--- src/rtl/div_pkg.sv ---
// Shared definitions for the sequential divider: FSM encoding, widths, constants.
// Pure declarations, no logic.
// Imported by div32_seq and sub33_bw.
package div_pkg;

    localparam int WIDTH = 32;
    localparam int CNT_W = 6;

    typedef enum logic [1:0] {
        IDLE    = 2'b00,
        RUN     = 2'b01,
        DONE_ST = 2'b10
    } state_t;

    // Quotient reported for a zero divisor.
    localparam logic [WIDTH-1:0] DZ_QUOT = '1;

endpackage

--- src/rtl/sub33_bw.sv ---
// Combinational W-bit subtractor a - b as a + ~b + 1, with borrow out.
// Zero latency; 4-bit slices with group generate/propagate look-ahead between slices.
// No flow control.
module sub33_bw
    import div_pkg::*;
#(
    parameter int W = WIDTH + 1
) (
    input  logic [W-1:0] a,
    input  logic [W-1:0] b,
    // The difference MSB is always 0 when there is no borrow, so only the low bits are returned.
    output logic [W-2:0] diff,
    output logic         borrow
);

    localparam int NS = (W + 3) / 4;

    logic [W-1:0] g;
    logic [W-1:0] p;
    logic [W:0]   c;

    assign g = a & ~b;
    assign p = a ^ ~b;

    // Carry chain: slice carry-outs from group look-ahead, in-slice carries from the slice carry-in.
    always_comb begin
        logic gg;
        logic pp;
        int   base;
        int   top;
        c    = '0;
        c[0] = 1'b1;
        for (int s = 0; s < NS; s++) begin
            base = 4 * s;
            top  = (base + 4 < W) ? base + 4 : W;
            gg   = 1'b0;
            pp   = 1'b1;
            for (int j = 0; j < 4; j++) begin
                if (base + j < W) begin
                    gg = g[base + j] | (p[base + j] & gg);
                    pp = pp & p[base + j];
                end
            end
            for (int j = 0; j < 3; j++) begin
                if (base + j + 1 < top) begin
                    c[base + j + 1] = g[base + j] | (p[base + j] & c[base + j]);
                end
            end
            c[top] = gg | (pp & c[base]);
        end
        diff   = p[W-2:0] ^ c[W-2:0];
        borrow = ~c[W];
    end

endmodule

--- src/rtl/div32_seq.sv ---
// Sequential unsigned restoring divider, one quotient bit per clock.
// Latency: done 33 cycles after an accepted start (WIDTH steps + completion cycle), 1 cycle for a zero divisor.
// start is ignored while busy; no queueing, no stall of the result.
module div32_seq
    import div_pkg::*;
#(
    parameter int WIDTH = div_pkg::WIDTH,
    parameter int CNT_W = div_pkg::CNT_W
) (
    input  logic             clk,
    input  logic             reset,
    input  logic             start,
    input  logic [WIDTH-1:0] dividend,
    input  logic [WIDTH-1:0] divisor,
    output logic [WIDTH-1:0] quotient,
    output logic [WIDTH-1:0] remainder,
    output logic             busy,
    output logic             done,
    output logic             dz
);

    localparam logic [CNT_W-1:0] CNT_END = CNT_W'(WIDTH);

    state_t           state;
    state_t           state_nxt;
    logic [WIDTH-1:0] rem_r;
    logic [WIDTH-1:0] q_r;
    logic [WIDTH-1:0] dvs_r;
    logic [CNT_W-1:0] cnt;
    logic             dz_r;

    logic [WIDTH:0]   partial;
    logic [WIDTH-1:0] trial;
    logic             borrow;

    // Shift the remainder/quotient pair left by one; the carried-out MSB stays in the partial remainder.
    assign partial = {rem_r, q_r[WIDTH-1]};

    sub33_bw #(
        .W(WIDTH + 1)
    ) u_sub (
        .a      (partial),
        .b      ({1'b0, dvs_r}),
        .diff   (trial),
        .borrow (borrow)
    );

    // State register.
    always_ff @(posedge clk or posedge reset) begin
        if (reset) state <= IDLE;
        else       state <= state_nxt;
    end

    // Next state: RUN ends on the completion cycle where the counter sits at WIDTH.
    always_comb begin
        state_nxt = state;
        case (state)
            IDLE:    if (start) state_nxt = RUN;
            RUN:     if (cnt == CNT_END) state_nxt = DONE_ST;
            DONE_ST: state_nxt = IDLE;
            default: state_nxt = IDLE;
        endcase
    end

    // Handshake outputs decoded from state.
    always_comb begin
        busy = (state != IDLE);
        done = (state == DONE_ST);
    end

    // Datapath: operand capture, restoring step, divide-by-zero shortcut.
    always_ff @(posedge clk or posedge reset) begin
        if (reset) begin
            rem_r <= '0;
            q_r   <= '0;
            dvs_r <= '0;
            cnt   <= '0;
            dz_r  <= 1'b0;
        end else begin
            case (state)
                IDLE: begin
                    if (start) begin
                        if (divisor == '0) begin
                            // Result is known now; park the counter at its end value so only the completion cycle follows.
                            q_r   <= WIDTH'(DZ_QUOT);
                            rem_r <= dividend;
                            dz_r  <= 1'b1;
                            cnt   <= CNT_END;
                        end else begin
                            dvs_r <= divisor;
                            rem_r <= '0;
                            q_r   <= dividend;
                            dz_r  <= 1'b0;
                            cnt   <= '0;
                        end
                    end
                end
                RUN: begin
                    if (cnt != CNT_END) begin
                        rem_r <= borrow ? partial[WIDTH-1:0] : trial;
                        q_r   <= {q_r[WIDTH-2:0], ~borrow};
                        cnt   <= cnt + CNT_W'(1);
                    end
                end
                default: ;
            endcase
        end
    end

    assign quotient  = q_r;
    assign remainder = rem_r;
    assign dz        = dz_r;

endmodule
--- config.mk ---
export PLATFORM = asap7
export DESIGN_NAME = div32_seq
export DESIGN_NICKNAME = d
export VERILOG_FILES = /design/src/rtl/div_pkg.sv /design/src/rtl/sub33_bw.sv /design/src/rtl/div32_seq.sv
export SDC_FILE = /design/constraint.sdc
export NUM_CORES = 1
export LEC_CHECK = 0
export ABC_CLOCK_PERIOD_IN_PS = 1160
export BUFFER_PORTS_ARGS = -buffer_cell BUFx2_ASAP7_75t_R
export CAP_MARGIN = 20
export CORE_ASPECT_RATIO = 0.5
export CORE_MARGIN = 1.5
export CORE_UTILIZATION = 45
export CORNER = BC
export CTS_CLUSTER_DIAMETER = 30
export DETAILED_ROUTE_END_ITERATION = 10
export PLACE_DENSITY_LB_ADDON = 0.08
export REMOVE_ABC_BUFFERS = 1
export SLEW_MARGIN = 10
export SYNTH_ARGS = -nofsm -noshare
export SYNTH_HDL_FRONTEND = slang
export SYNTH_SLANG_ARGS = --single-unit
export TNS_END_PERCENT = 5
--- constraint.sdc ---
# times in ps, capacitances in fF
create_clock -name clk -period 1160 [get_ports clk]
set_input_delay 232 -clock clk [delete_from_list [all_inputs] [get_ports clk]]
set_output_delay 232 -clock clk [all_outputs]
set_load 5 [all_outputs]
## Yosys cells after proc, flatten, opt, wreduce, memory -nomap -nowiden

Cells that the tools add are included.
W data, S select, Z words.

- Register bits: 105
- Bits in latches: 0
- Memory bits (writable): 0
- ROM bits: 0
- Output and inout bits: 67
- Logic and storage cells: 180
- Memories: 0

- Add/subtract/negate cells: 1
- $mul: 0
- Div/mod/pow operators: 0
- $lt $le $gt $ge: 0
- Equal/unequal tests: 7
- Shift operators: 0
- Multiplexer cells: 17
- Bitwise logic cells: 141
- Reduce and logical (&&, ||, !) cells: 8

Operators by type and width:

| operator | number |
|---|---|
| $mux W32 | 7 |
| $pmux W32 S2 | 2 |
| $and A1 B1 Y1 | 79 |
| $or A1 B1 Y1 | 57 |
| $and A33 B33 Y33 | 1 |
| $not A32 Y33 | 1 |
| $xor A33 B33 Y33 | 1 |
| $logic_not A32 Y1 | 1 |
| $xor A32 B32 Y32 | 1 |
| $mux W6 | 3 |
| $pmux W6 S2 | 1 |
| $add A6 B1 Y6 const B | 1 |
| $eq A6 B6 Y1 const B | 1 |
| $ne A2 B2 Y1 const B | 3 |
| $ne A6 B6 Y1 const B | 1 |
| $reduce_and A3 Y1 | 2 |
| $mux W2 | 2 |
| $pmux W2 S2 | 1 |
| $reduce_and A2 Y1 | 2 |
| $reduce_bool A2 Y1 | 2 |
| $eq A2 B1 Y1 const B | 1 |
| $eq A2 B2 Y1 const B | 1 |
| $logic_not A2 Y1 | 1 |
| $mux W1 | 1 |
| $not A1 Y1 | 1 |

## Depth between registers and ports, before layout

Gate-level depths: netlist (run 1).

- Word-level depth: 31
- Gate-level depth with buffers: 24

## By module

From an unflattened synthesis (run 1), not the netlist that was laid out.

- Cell total of the unflattened synthesis: 795
- Area total of the unflattened synthesis: 105.676 um2

Modules (own cells, without submodules):

| module | instances | cells each | area each (um2) | sequential area each (um2) |
|---|---|---|---|---|
| div32_seq | 1 | 627 | 86.474 | 39.803 |
| sub33_bw | 1 | 168 | 19.202 | 0.000 |

## Worst setup path before layout (run 1)

No wires, ideal clock.

- Kind: reg-to-reg
- From: reg q_r[31] (netlist: quotient[31])
- To: reg rem_r[31] (netlist: remainder[31])
- Library setup time: 14.9 ps
- Arrival time: 438.9 ps
- Path slack: 706.2 ps
- Stages on the path, launching flop included: 24
- Period minus slack after synthesis: 453.8 ps
- Cell sequence: DFFASRHQNx1 AND2x2 FAx1 INVx1 FAx1 INVx1 FAx1 INVx1 MAJx2 NAND2x1 AO32x1 AND2x2 OA21x2 BUFx6f BUFx3 AOI21x1 FAx1 INVx1 FAx1 FAx1 XNOR2x2 OA211x2 XNOR2x1 AO221x1

- Longest elaborated chain between the ends: 30
- Elaborated cells on any way between the ends: 38

RTL lines:

| what | RTL line | source |
|---|---|---|
| start, declared | div32_seq.sv:27 | `logic [WIDTH-1:0] q_r;` |
| start signal, assigned | div32_seq.sv:85 | `q_r <= WIDTH'(DZ_QUOT);` |
| start signal, assigned | div32_seq.sv:92 | `q_r <= dividend;` |
| start signal, assigned | div32_seq.sv:101 | `q_r <= {q_r[WIDTH-2:0], ~borrow};` |
| $and A33 B33 Y33 | sub33_bw.sv:22 | `assign g = a & ~b;` |
| $and A1 B1 Y1 | sub33_bw.sv:40 | `gg = g[base + j] \| (p[base + j] & gg);` |
| $or A1 B1 Y1 | sub33_bw.sv:40 |  |
| $and A1 B1 Y1 | sub33_bw.sv:40 |  |
| $or A1 B1 Y1 | sub33_bw.sv:40 |  |
| $and A1 B1 Y1 | sub33_bw.sv:40 |  |
| $or A1 B1 Y1 | sub33_bw.sv:40 |  |
| $or A1 B1 Y1 * | sub33_bw.sv:49 | `c[top] = gg \| (pp & c[base]);` |
| [... 14 more ...] | - |  |
| $and A1 B1 Y1 | sub33_bw.sv:46 | `c[base + j + 1] = g[base + j] \| (p[base + j] & c[base + j]);` |
| $or A1 B1 Y1 | sub33_bw.sv:46 |  |
| $and A1 B1 Y1 | sub33_bw.sv:46 |  |
| $or A1 B1 Y1 | sub33_bw.sv:46 |  |
| $xor A32 B32 Y32 | sub33_bw.sv:51 | `diff = p[W-2:0] ^ c[W-2:0];` |
| $mux W32 * | div32_seq.sv:100 | `rem_r <= borrow ? partial[WIDTH-1:0] : trial;` |
| $mux W32 * | div32_seq.sv:99 | `if (cnt != CNT_END) begin` |
| $pmux W32 S2 * | div32_seq.sv:80 | `case (state)` |
| end signal, assigned | div32_seq.sv:86 | `rem_r <= dividend;` |
| end signal, assigned | div32_seq.sv:100 |  |
| end, declared | div32_seq.sv:26 | `logic [WIDTH-1:0] rem_r;` |

Mark *: on every way between the ends. The rest lies on a longest branch, timed or not. The select of a mux whose other input is x is not followed.
A chain may end at the register's enable or synchronous reset.

## Final worst setup path (run 1)

- From: in start
- To: reg rem_r[4] (netlist: remainder[4])

- Longest elaborated chain between the ends: 2

RTL lines:

| what | RTL line | source |
|---|---|---|
| start, declared | div32_seq.sv:12 | `input logic start,` |
| $ne A2 B2 Y1 (no source line) | - |  |
| $reduce_and A3 Y1 (no source line) | - |  |

No other way between the ends.

==> impl_metrics.json, run 1 <==
{
  "fp.dieW_um": 24.5,
  "synth.area.top_cells": "DFFASRHQNx1 (38%), AO21x1 (8.3%), AO221x1 (6.5%)",
  "setup_ws_ps": 567,
  "grt_use_total_pct": 9.70,
  "crit_type": "input port to flop",
  "layout_commonest_cell": "BUFx2",
  "worstPathRequired_ps": 1188,
  "numCtsBuffers": 9,
  "crit_fanout": 70,
  "fin_cells": 1034,
  "syn_avg_cell_area_um2": 0.139,
  "dp_cells": 1018,
  "path_clk_slew_ps": 14,
  "cts-hold-fix-buffers": 0,
  "dr.pass1.iters": 4,
  "tns_ps": 0,
  "ctsResizeCount": 0,
  "synth_top_area_share_pct": 38.3,
  "cts_setup_buffers": 0,
  "drc_errors": 0,
  "fin_area_um2": 120,
  "area_growth_pct": 15.6,
  "post_dp_cell_area_um2": 117,
  "synth_cell_types": 41,
  "nFillCells": 1266,
  "setup_viol": 0,
  "initial_core_util_pct": 46.0,
  "crit_path_start_kind": "input port",
  "multi_input_area_um2": 55.0,
  "io_buffers": 133,
  "syn_inst": 749,
  "fp-row-count": 39,
  "final-seq-area_um2": 39.8,
  "io_pins": 134,
  "dp_hpwl_mm": 1.87,
  "hold_class": "flop to flop",
  "maxSlewViolCount": 0,
  "top_layer_used": "M5",
  "clk_path_buf_depth": 2,
  "synth_ff_type": "DFFASRHQNx1",
  "final_cell_mix": "BUFx2 (135), DFFASRHQNx1 (105), TIEHIx1 (105)",
  "worst_pin_slew_ps": 199,
  "fmax_ghz": 1.69,
  "vias": 8383,
  "antenna_cells": 0,
  "leakage_nw": 61.0,
  "clk_latency_ps": 45,
  "synth-seq-cells": 105,
  "rsz0062_at_grt": "false",
  "cts_root_buffer": "BUFx8",
  "powerDensity_nw_per_um2": 8000,
  "peakVddDrop_uv": 2070,
  "synth_top_area_cell": "DFFASRHQNx1",
  "async_reset_ff_share_pct": 100,
  "cp.arrival_ps": 622,
  "yosys_warnings": 1,
  "overflow": 0,
  "period_share_pct": 51.1,
  "drt_iter0_drc": 225,
  "m2_length_um": 994,
  "htreeDepth": 3,
  "die_y_um": 13.7,
  "dr_wl_m3_mm": 1.31,
  "grt_pass1_wl_mm": 4.15,
  "period_needed_ps": 593,
  "cp-end-kind": "flop",
  "core_um2": 226,
  "drt-wirelength-per-cell_um": 2.62,
  "ys_seq_area_share_pct": 38.3,
  "clkSinkCount": 105,
  "syn_area_um2": 104,
  "design.die.area_um2": 336,
  "wl_mm": 2.71,
  "postRouteAntennaNets": 0,
  "finalCoreUtilization_pct": 53.2,
  "layout-drive-gt1-share_pct": 30.6,
  "avgViaCountPerCell": 8.11,
  "grt_max_degree": 71,
  "finalNetCount": 1042,
  "gp_congestion": 0.557,
  "slew_headroom_pct": 37.9,
  "cts_tree": "built",
  "hold_viol": 0,
  "grt_pass1_vias": 7489,
  "fin_skew_ps": 3.62,
  "status": "complete, no violations",
  "cap_violations": 0,
  "dp_slack_ps": 520,
  "wl_m4_um": 301
}
[flip-flops by register name (all words and copies together), names as in the netlist]
register   count
cnt            6
dvs_r         32
dz             1
quotient      32
remainder     32
state          2
[where the power goes]
group	internal, mW	switching, mW	total [mW]
registers	0.217	0.0719	0.288
logic	0.247	0.315	0.562
clock network	0.0624	0.0478	0.110
[cell type report]
class	instances	share of cell area, %
tie	105	3.83
inverter	109	4.06
tap	78	1.90
clock buffer	16	2.31
multi-input combinational	481	45.9
timing repair buffer	140	8.88
sequential	105	33.2
[kinds of logic (layout without fill, tap and decap cells)]
group | count (synthesis) | in the layout | synth area share, %
buffers and inverters | 162 | 265 | 8.64
adders and majority gates | 30 | 30 | 5.48
xor gates and xnor gates | 25 | 25 | 3.89
and+or+nand+nor | 137 | 137 | 12.1
AOI/OAI and AO/OA | 289 | 289 | 31.5
DFF | 105 | 105 | 38.3
other | 1 | 105 | 0.0421
[per-layer routing]
metal	global-route usage, %	vias to the layer above
M7	0	-
M6	0	0
M5	2.63	0
M4	3.32	140
M3	18.9	637
M2	22.8	4736
M1	-	2870
[synthesized netlist by cell type, types with 4 or more instances]
library cell / count
FAx1: 24
BUFx2: 47
NOR2x1: 36
XOR2x2: 6
AO221x1: 46
OR3x1: 6
AOI221x1: 7
AND3x1: 27
AND2x2: 17
NAND2x1: 24
INVx1: 105
XNOR2x2: 17
MAJx2: 6
OA21x2: 50
OAI21x1: 38
OR4x1: 9
AO22x1: 7
AO21x1: 99
DFFASRHQNx1: 105
OR2x2: 5
AOI22x1: 6
OR5x1: 4
OA211x2: 24
[critical path, stage by stage]
cell	delay, ps
BUFx2	10
AND3x1	84
NOR2x1	25
BUFx3	51
INVx2	82
BUFx3	54
AND3x1	27
AO21x1	12
AO21x1	12
[path summary, 6_finish.rpt]
check | from | to | slack, ps | depth (start not counted)
max | start | remainder[4] | 567 | 9
min | quotient[9] | quotient[9] | 41 | 1
max reg2reg | quotient[31] | remainder[30] | 660 | 20
min reg2reg | quotient[9] | quotient[9] | 41 | 1
max in group asynchronous | reset | quotient[16] | 819 | 3
min in group asynchronous | reset | remainder[0] | 214 | 2
[stage by stage]
stage               power [mW]  hold slack (ps)
floorplan                0.758             38.8
global placement         0.842             39.9
detailed placement       0.851             40.2
CTS                      0.961             40.5
global route             0.994             41.6
finish                   0.960             40.5
Power figures use the tool's default switching activity.
==> inputs of run 2 (changes only) <==
--- a/config.mk
+++ b/config.mk
@@ -5,7 +5,8 @@
 export SDC_FILE = /design/constraint.sdc
 export NUM_CORES = 1
 export LEC_CHECK = 0
-export ABC_CLOCK_PERIOD_IN_PS = 1160
+export ABC_AREA = 1
+export ABC_CLOCK_PERIOD_IN_PS = 526
 export BUFFER_PORTS_ARGS = -buffer_cell BUFx2_ASAP7_75t_R
 export CAP_MARGIN = 20
 export CORE_ASPECT_RATIO = 0.5
==> constraint.sdc (replaced) <==
# times in ps, capacitances in fF
create_clock -name clk -period 526 [get_ports clk]
set_input_delay 105.2 -clock clk [delete_from_list [all_inputs] [get_ports clk]]
set_output_delay 105.2 -clock clk [all_outputs]
set_load 5 [all_outputs]
==> run 2 against run 1 <==
  * Area after synthesis rose by 4.5%
  * Setup slack worse by 500 ps
  * Via count grew 0.92%
  * First-iteration DRC count is 30% lower
  * Wire length shrank 0.88%
  * Combinational power rose to 3.9 times the previous value
  * Register-to-register slack worse by 600 ps
  * Critical endpoint is now remainder[30]
  * Final cell count increased by 12%
  * Core utilization is 0.35 points lower
  * Synthesized cell count up 15%
==> impl_metrics.json, run 2 <==
{
  "status": "complete, no violations",
  "tns_ps": 0,
  "drt_iter0_drc": 158,
  "slowest_stage": "DFFASRHQNx1",
  "dp_hpwl_mm": 1.96,
  "cap_violations": 0,
  "grt_pass1_wl_mm": 4.17,
  "path_buf_inv": 6,
  "worst_pin_slew_ps": 257,
  "avgViaCountPerCell": 7.33,
  "crit_path_start_kind": "flop",
  "peakVddDrop_uv": 11500,
  "grt_max_degree": 75,
  "io_pins": 134,
  "finalCoreUtilization_pct": 52.8,
  "worstPathRequired_ps": 556,
  "yosys_warnings": 1,
  "synth_ff_type": "DFFASRHQNx1",
  "cts_tree": "built",
  "wl_mm": 2.69,
  "overflow": 0,
  "final-seq-area_um2": 39.8,
  "die_y_um": 14.0,
  "initial_core_util_pct": 45.8,
  "drt-wirelength-per-cell_um": 2.33,
  "clkSinkCount": 105,
  "grt_pass1_vias": 7843,
  "postRouteAntennaNets": 0,
  "ctsResizeCount": 0,
  "vias": 8460,
  "syn_area_um2": 109,
  "cp-end-kind": "flop",
  "numCtsBuffers": 9,
  "gp_congestion": 0.551,
  "syn_avg_cell_area_um2": 0.126,
  "htreeDepth": 3,
  "cts_root_buffer": "BUFx8",
  "grt_use_total_pct": 9.43,
  "area_growth_pct": 15.2,
  "fp.dieW_um": 25.0,
  "async_reset_ff_share_pct": 100,
  "path_clk_slew_ps": 14,
  "powerDensity_nw_per_um2": 25500,
  "slew_headroom_pct": 19.8,
  "drc_errors": 0,
  "ys_seq_area_share_pct": 36.7,
  "crit_fanout": 4,
  "period_share_pct": 87.9,
  "cpLargestDelayFamily": "adder cells",
  "multi_input_area_um2": 57.1,
  "design.die.area_um2": 349,
  "layout-drive-gt1-share_pct": 27.7,
  "clk_path_buf_depth": 2,
  "fin_skew_ps": 3.25,
  "cts-hold-fix-buffers": 0,
  "synth_top_area_share_pct": 36.7,
  "synth_cell_types": 33,
  "crit_type": "flop to flop",
  "leakage_nw": 64.0,
  "power_mw": 3.19,
  "fmax_ghz": 2.16,
  "fp-row-count": 40,
  "final_cell_mix": "INVx1 (170), BUFx2 (134), DFFASRHQNx1 (105), TIEHIx1 (105), NAND2x1 (86)",
  "nFillCells": 1352,
  "antenna_cells": 0,
  "ys_top_cells_by_count": "INVx1 (174), DFFASRHQNx1 (105), NAND2x1 (86)",
  "hold_viol": 0,
  "rsz0062_at_grt": "false",
  "syn_inst": 860,
  "synth.area.top_cells": "DFFASRHQNx1 (37%), AOI21x1 (7.8%), INVx1 (7.0%)",
  "io_buffers": 133,
  "dr.pass1.iters": 4,
  "period_needed_ps": 462,
  "setup_viol": 0,
  "finalNetCount": 1162,
  "clk_latency_ps": 45,
  "synth-seq-cells": 105,
  "synth_top_area_cell": "DFFASRHQNx1",
  "cp.arrival_ps": 492,
  "layout_commonest_cell": "INVx1",
  "cts_setup_buffers": 0,
  "slowest_delay_ps": 55,
  "yosysMostFrequentCell": "INVx1",
  "core_um2": 237,
  "maxSlewViolCount": 0,
  "crit_top_cell": "FAx1",
  "hold_class": "flop to flop"
}
==> run 2: layer usage <==
layer,share of wire [%],vias up,wire [um],GRT usage (%)
M1,-,3038,-,-
M2,38,4782,1030,21.7
M3,48,524,1280,18.7
M4,9.7,114,262,3.26
M5,4.1,2,110,2.40
M6,0.074,0,2,0
M7,0,-,0,0
==> run 2: layout make-up <==
type	count	area share [%]
clock buffers	12	1.64
clock inverters	2	0.128
inverters	179	6.39
multi-input cells	526	45.7
flip-flops and latches	105	31.8
well taps	80	1.87
tie cells	105	3.67
repair buffers	145	8.78
==> run 2: logic make-up after synthesis <==
group | after synthesis | share of synthesized area, %
buffers and inverters | 228 | 10.7
DFF | 105 | 36.7
other | 1 | 0.0403
xor gates and xnor gates | 15 | 2.22
AOI/OAI and AO/OA | 273 | 28.2
adders and majority gates | 26 | 4.75
and+or+nand+nor | 212 | 17.4
==> run 2: stage by stage <==
| stage | cells | hold slack [ps] | instance area (um2) | worst slack (ps) |
|---|---|---|---|---|
| 6_report | 1154 | 42.0 | 125 | 63.5 |
| 5_1_grt | 1154 | 42.9 | 125 | 41.6 |
| 4_1_cts | 1154 | 42.1 | 125 | 64.3 |
| 3_5_place_dp | 1140 | 41.7 | 123 | 67.6 |
| 3_3_place_gp | 1140 | 41.6 | 123 | 74.4 |
| 2_1_floorplan | 915 | 39.7 | 109 | -146 |
==> run 2: power breakdown <==
part	internal, mW	switching [mW]
registers	0.563	0.209
logic	0.983	1.23
clock network	0.103	0.106
==> run 2: worst paths after layout <==
| check | startpoint | end | slack [ps] | cells after the start |
|---|---|---|---|---|
| min reg2reg | quotient[8] | quotient[8] | 42 | 1 |
| min | quotient[8] | quotient[8] | 42 | 1 |
| max | quotient[31] | remainder[30] | 64 | 25 |
| max in group asynchronous | reset | dvs_r[31] | 304 | 3 |
| min in group asynchronous | reset | quotient[1] | 100 | 2 |
| max reg2reg | quotient[31] | remainder[30] | 64 | 25 |
==> run 2: worst register-to-register path: stages, from the launching register on <==
cell and delay, ps:
DFFASRHQNx1 55, INVx1 18, NOR2x1 13, FAx1 18, INVx1 13, FAx1 17, INVx1 12, FAx1 30
INVx2 17, OAI21x1 13, NAND2x1 9, NAND2x1 10, AOI21x1 13, OAI21x1 13, AOI21x1 14, OAI21x1 17
AOI21x1 15, OAI21x1 15, INVx1 11, FAx1 16, INVx1 13, FAx1 22, FAx1 41, NAND2x1 16
NAND2x1 9, AOI21x1 9
==> inputs of run 3 (changes only) <==
--- a/config.mk
+++ b/config.mk
@@ -10,7 +10,7 @@
 export BUFFER_PORTS_ARGS = -buffer_cell BUFx2_ASAP7_75t_R
 export CAP_MARGIN = 20
 export CORE_ASPECT_RATIO = 0.5
-export CORE_MARGIN = 1.5
+export CORE_MARGIN = 2
 export CORE_UTILIZATION = 45
 export CORNER = BC
 export CTS_CLUSTER_DIAMETER = 30
==> run 3 against run 2 <==
  * Maximum frequency increased by 0.51%
  * Register-to-register slack improved by 2 ps
  * Non-clock buffer count stayed put
  * Hold slack worse by 0.29 ps
  * Global-route usage fell by 0.80 points
  * Sequential power down 0.6%
  * Sequential share of layout area shrank 0.096 points
  * Core utilization up 0.29 points
==> impl_metrics.json, run 3 (synthesis results as in run 2) <==
{
  "status": "complete, no violations",
  "io_buffers": 133,
  "post_dp_cell_area_um2": 123,
  "numCtsBuffers": 9,
  "setup_viol": 0,
  "overflow": 0,
  "cts_root_buffer": "BUFx8",
  "htreeDepth": 3,
  "finalCoreUtilization_pct": 53.1,
  "clkSinkCount": 105,
  "grt_use_total_pct": 8.62,
  "area_growth_pct": 15.5,
  "drt_iter0_drc": 167,
  "drc_errors": 0,
  "final_cell_mix": "INVx1 (170), BUFx2 (134), DFFASRHQNx1 (105), TIEHIx1 (105), NAND2x1 (86)",
  "leakage_nw": 64.1,
  "cp-end-kind": "flop",
  "path_clk_slew_ps": 14,
  "layout_commonest_cell": "INVx1",
  "nFillCells": 1391,
  "maxSlewViolCount": 0,
  "clk_latency_ps": 45,
  "postRouteAntennaNets": 0,
  "slew_headroom_pct": 23.7,
  "layout-drive-gt1-share_pct": 27.9,
  "cts-hold-fix-buffers": 0,
  "design.die.area_um2": 389,
  "multi_input_area_um2": 57.1,
  "powerDensity_nw_per_um2": 25700,
  "clk_path_buf_depth": 2,
  "avgViaCountPerCell": 7.28,
  "period_needed_ps": 460,
  "hold_viol": 0,
  "finalNetCount": 1162,
  "slowest_stage": "DFFASRHQNx1",
  "peakVddDrop_uv": 8900,
  "vias": 8420,
  "grt_max_degree": 75,
  "final-seq-area_um2": 39.8,
  "antenna_cells": 0,
  "slowest_delay_ps": 55,
  "period_share_pct": 87.5,
  "cts_tree": "built",
  "fin_area_um2": 125,
  "worstPathRequired_ps": 556,
  "fp-row-count": 40,
  "initial_core_util_pct": 46.0,
  "fp.dieW_um": 26.0,
  "core_um2": 236,
  "crit_path_start_kind": "flop",
  "cpLargestDelayFamily": "adder cells",
  "hold_class": "flop to flop",
  "wl_mm": 2.81,
  "worst_pin_slew_ps": 244,
  "crit_top_cell": "FAx1",
  "path_buf_inv": 6,
  "cap_violations": 0,
  "die_y_um": 15.0,
  "drt-wirelength-per-cell_um": 2.43,
  "fin_skew_ps": 3.96,
  "crit_type": "flop to flop",
  "io_pins": 134,
  "fmax_ghz": 2.17,
  "dp_hpwl_mm": 2.01,
  "dr.pass1.iters": 4,
  "crit_fanout": 4,
  "cts_setup_buffers": 0,
  "cp.arrival_ps": 490,
  "ctsResizeCount": 0,
  "gp_congestion": 0.561,
  "rsz0062_at_grt": "false",
  "tns_ps": 0,
  "grt_pass1_wl_mm": 4.27,
  "grt_pass1_vias": 7519
}
run 3: final timing paths:
kind	slack (ps)	depth (start not counted)	endpoint	start
max	66	25	remainder[30]	quotient[31]
min	42	1	quotient[30]	quotient[30]
max reg2reg	66	25	remainder[30]	quotient[31]
min reg2reg	42	1	quotient[30]	quotient[30]
max in group asynchronous	318	3	dvs_r[23]	reset
min in group asynchronous	96	2	quotient[1]	reset
run 3: worst register-to-register path, stage delays in order (launching register included):
cell         delay [ps]
DFFASRHQNx1          55
INVx1                18
NOR2x1               13
FAx1                 18
INVx1                12
FAx1                 17
INVx1                13
FAx1                 29
INVx2                17
OAI21x1              13
NAND2x1              10
NAND2x1              10
AOI21x1              13
OAI21x1              14
AOI21x1              14
OAI21x1              15
AOI21x1              14
OAI21x1              15
INVx1                11
FAx1                 16
INVx1                13
FAx1                 22
FAx1                 41
NAND2x1              16
NAND2x1               9
AOI21x1               9
run 3: metal layers:
metal,global-route usage [%],wire length [um]
M2,19.8,1090
M3,17.3,1370
M4,2.92,249
M5,1.95,92
M6,0,0
M7,0,0
run 3: report_power, final:
| group | total (mW) | switching [mW] | leakage [nW] | internal [mW] |
|---|---|---|---|---|
| clock network | 0.231 | 0.107 | 2.22 | 0.123 |
| logic | 2.22 | 1.23 | 49.6 | 0.989 |
| registers | 0.767 | 0.204 | 12.3 | 0.563 |
run 3: cell type report:
| type | instances | share of cell area, % |
|---|---|---|
| multi-input combinational | 526 | 45.5 |
| tap | 80 | 1.86 |
| timing repair buffer | 145 | 8.75 |
| sequential | 105 | 31.7 |
| tie | 105 | 3.66 |
| clock inverter | 1 | 0.0581 |
| inverter | 179 | 6.37 |
| clock buffer | 15 | 2.01 |
run 3: through the flow:
stage	total power [mW]	hold slack [ps]	cells	setup slack [ps]
final	3.22	41.7	1156	65.9
after global routing	3.35	43.3	1156	46.0
after CTS	3.22	42.0	1156	65.0
after detailed placement	2.99	41.5	1140	69.4
after global placement	2.98	41.3	1140	74.4
after floorplan	2.76	39.7	915	-146
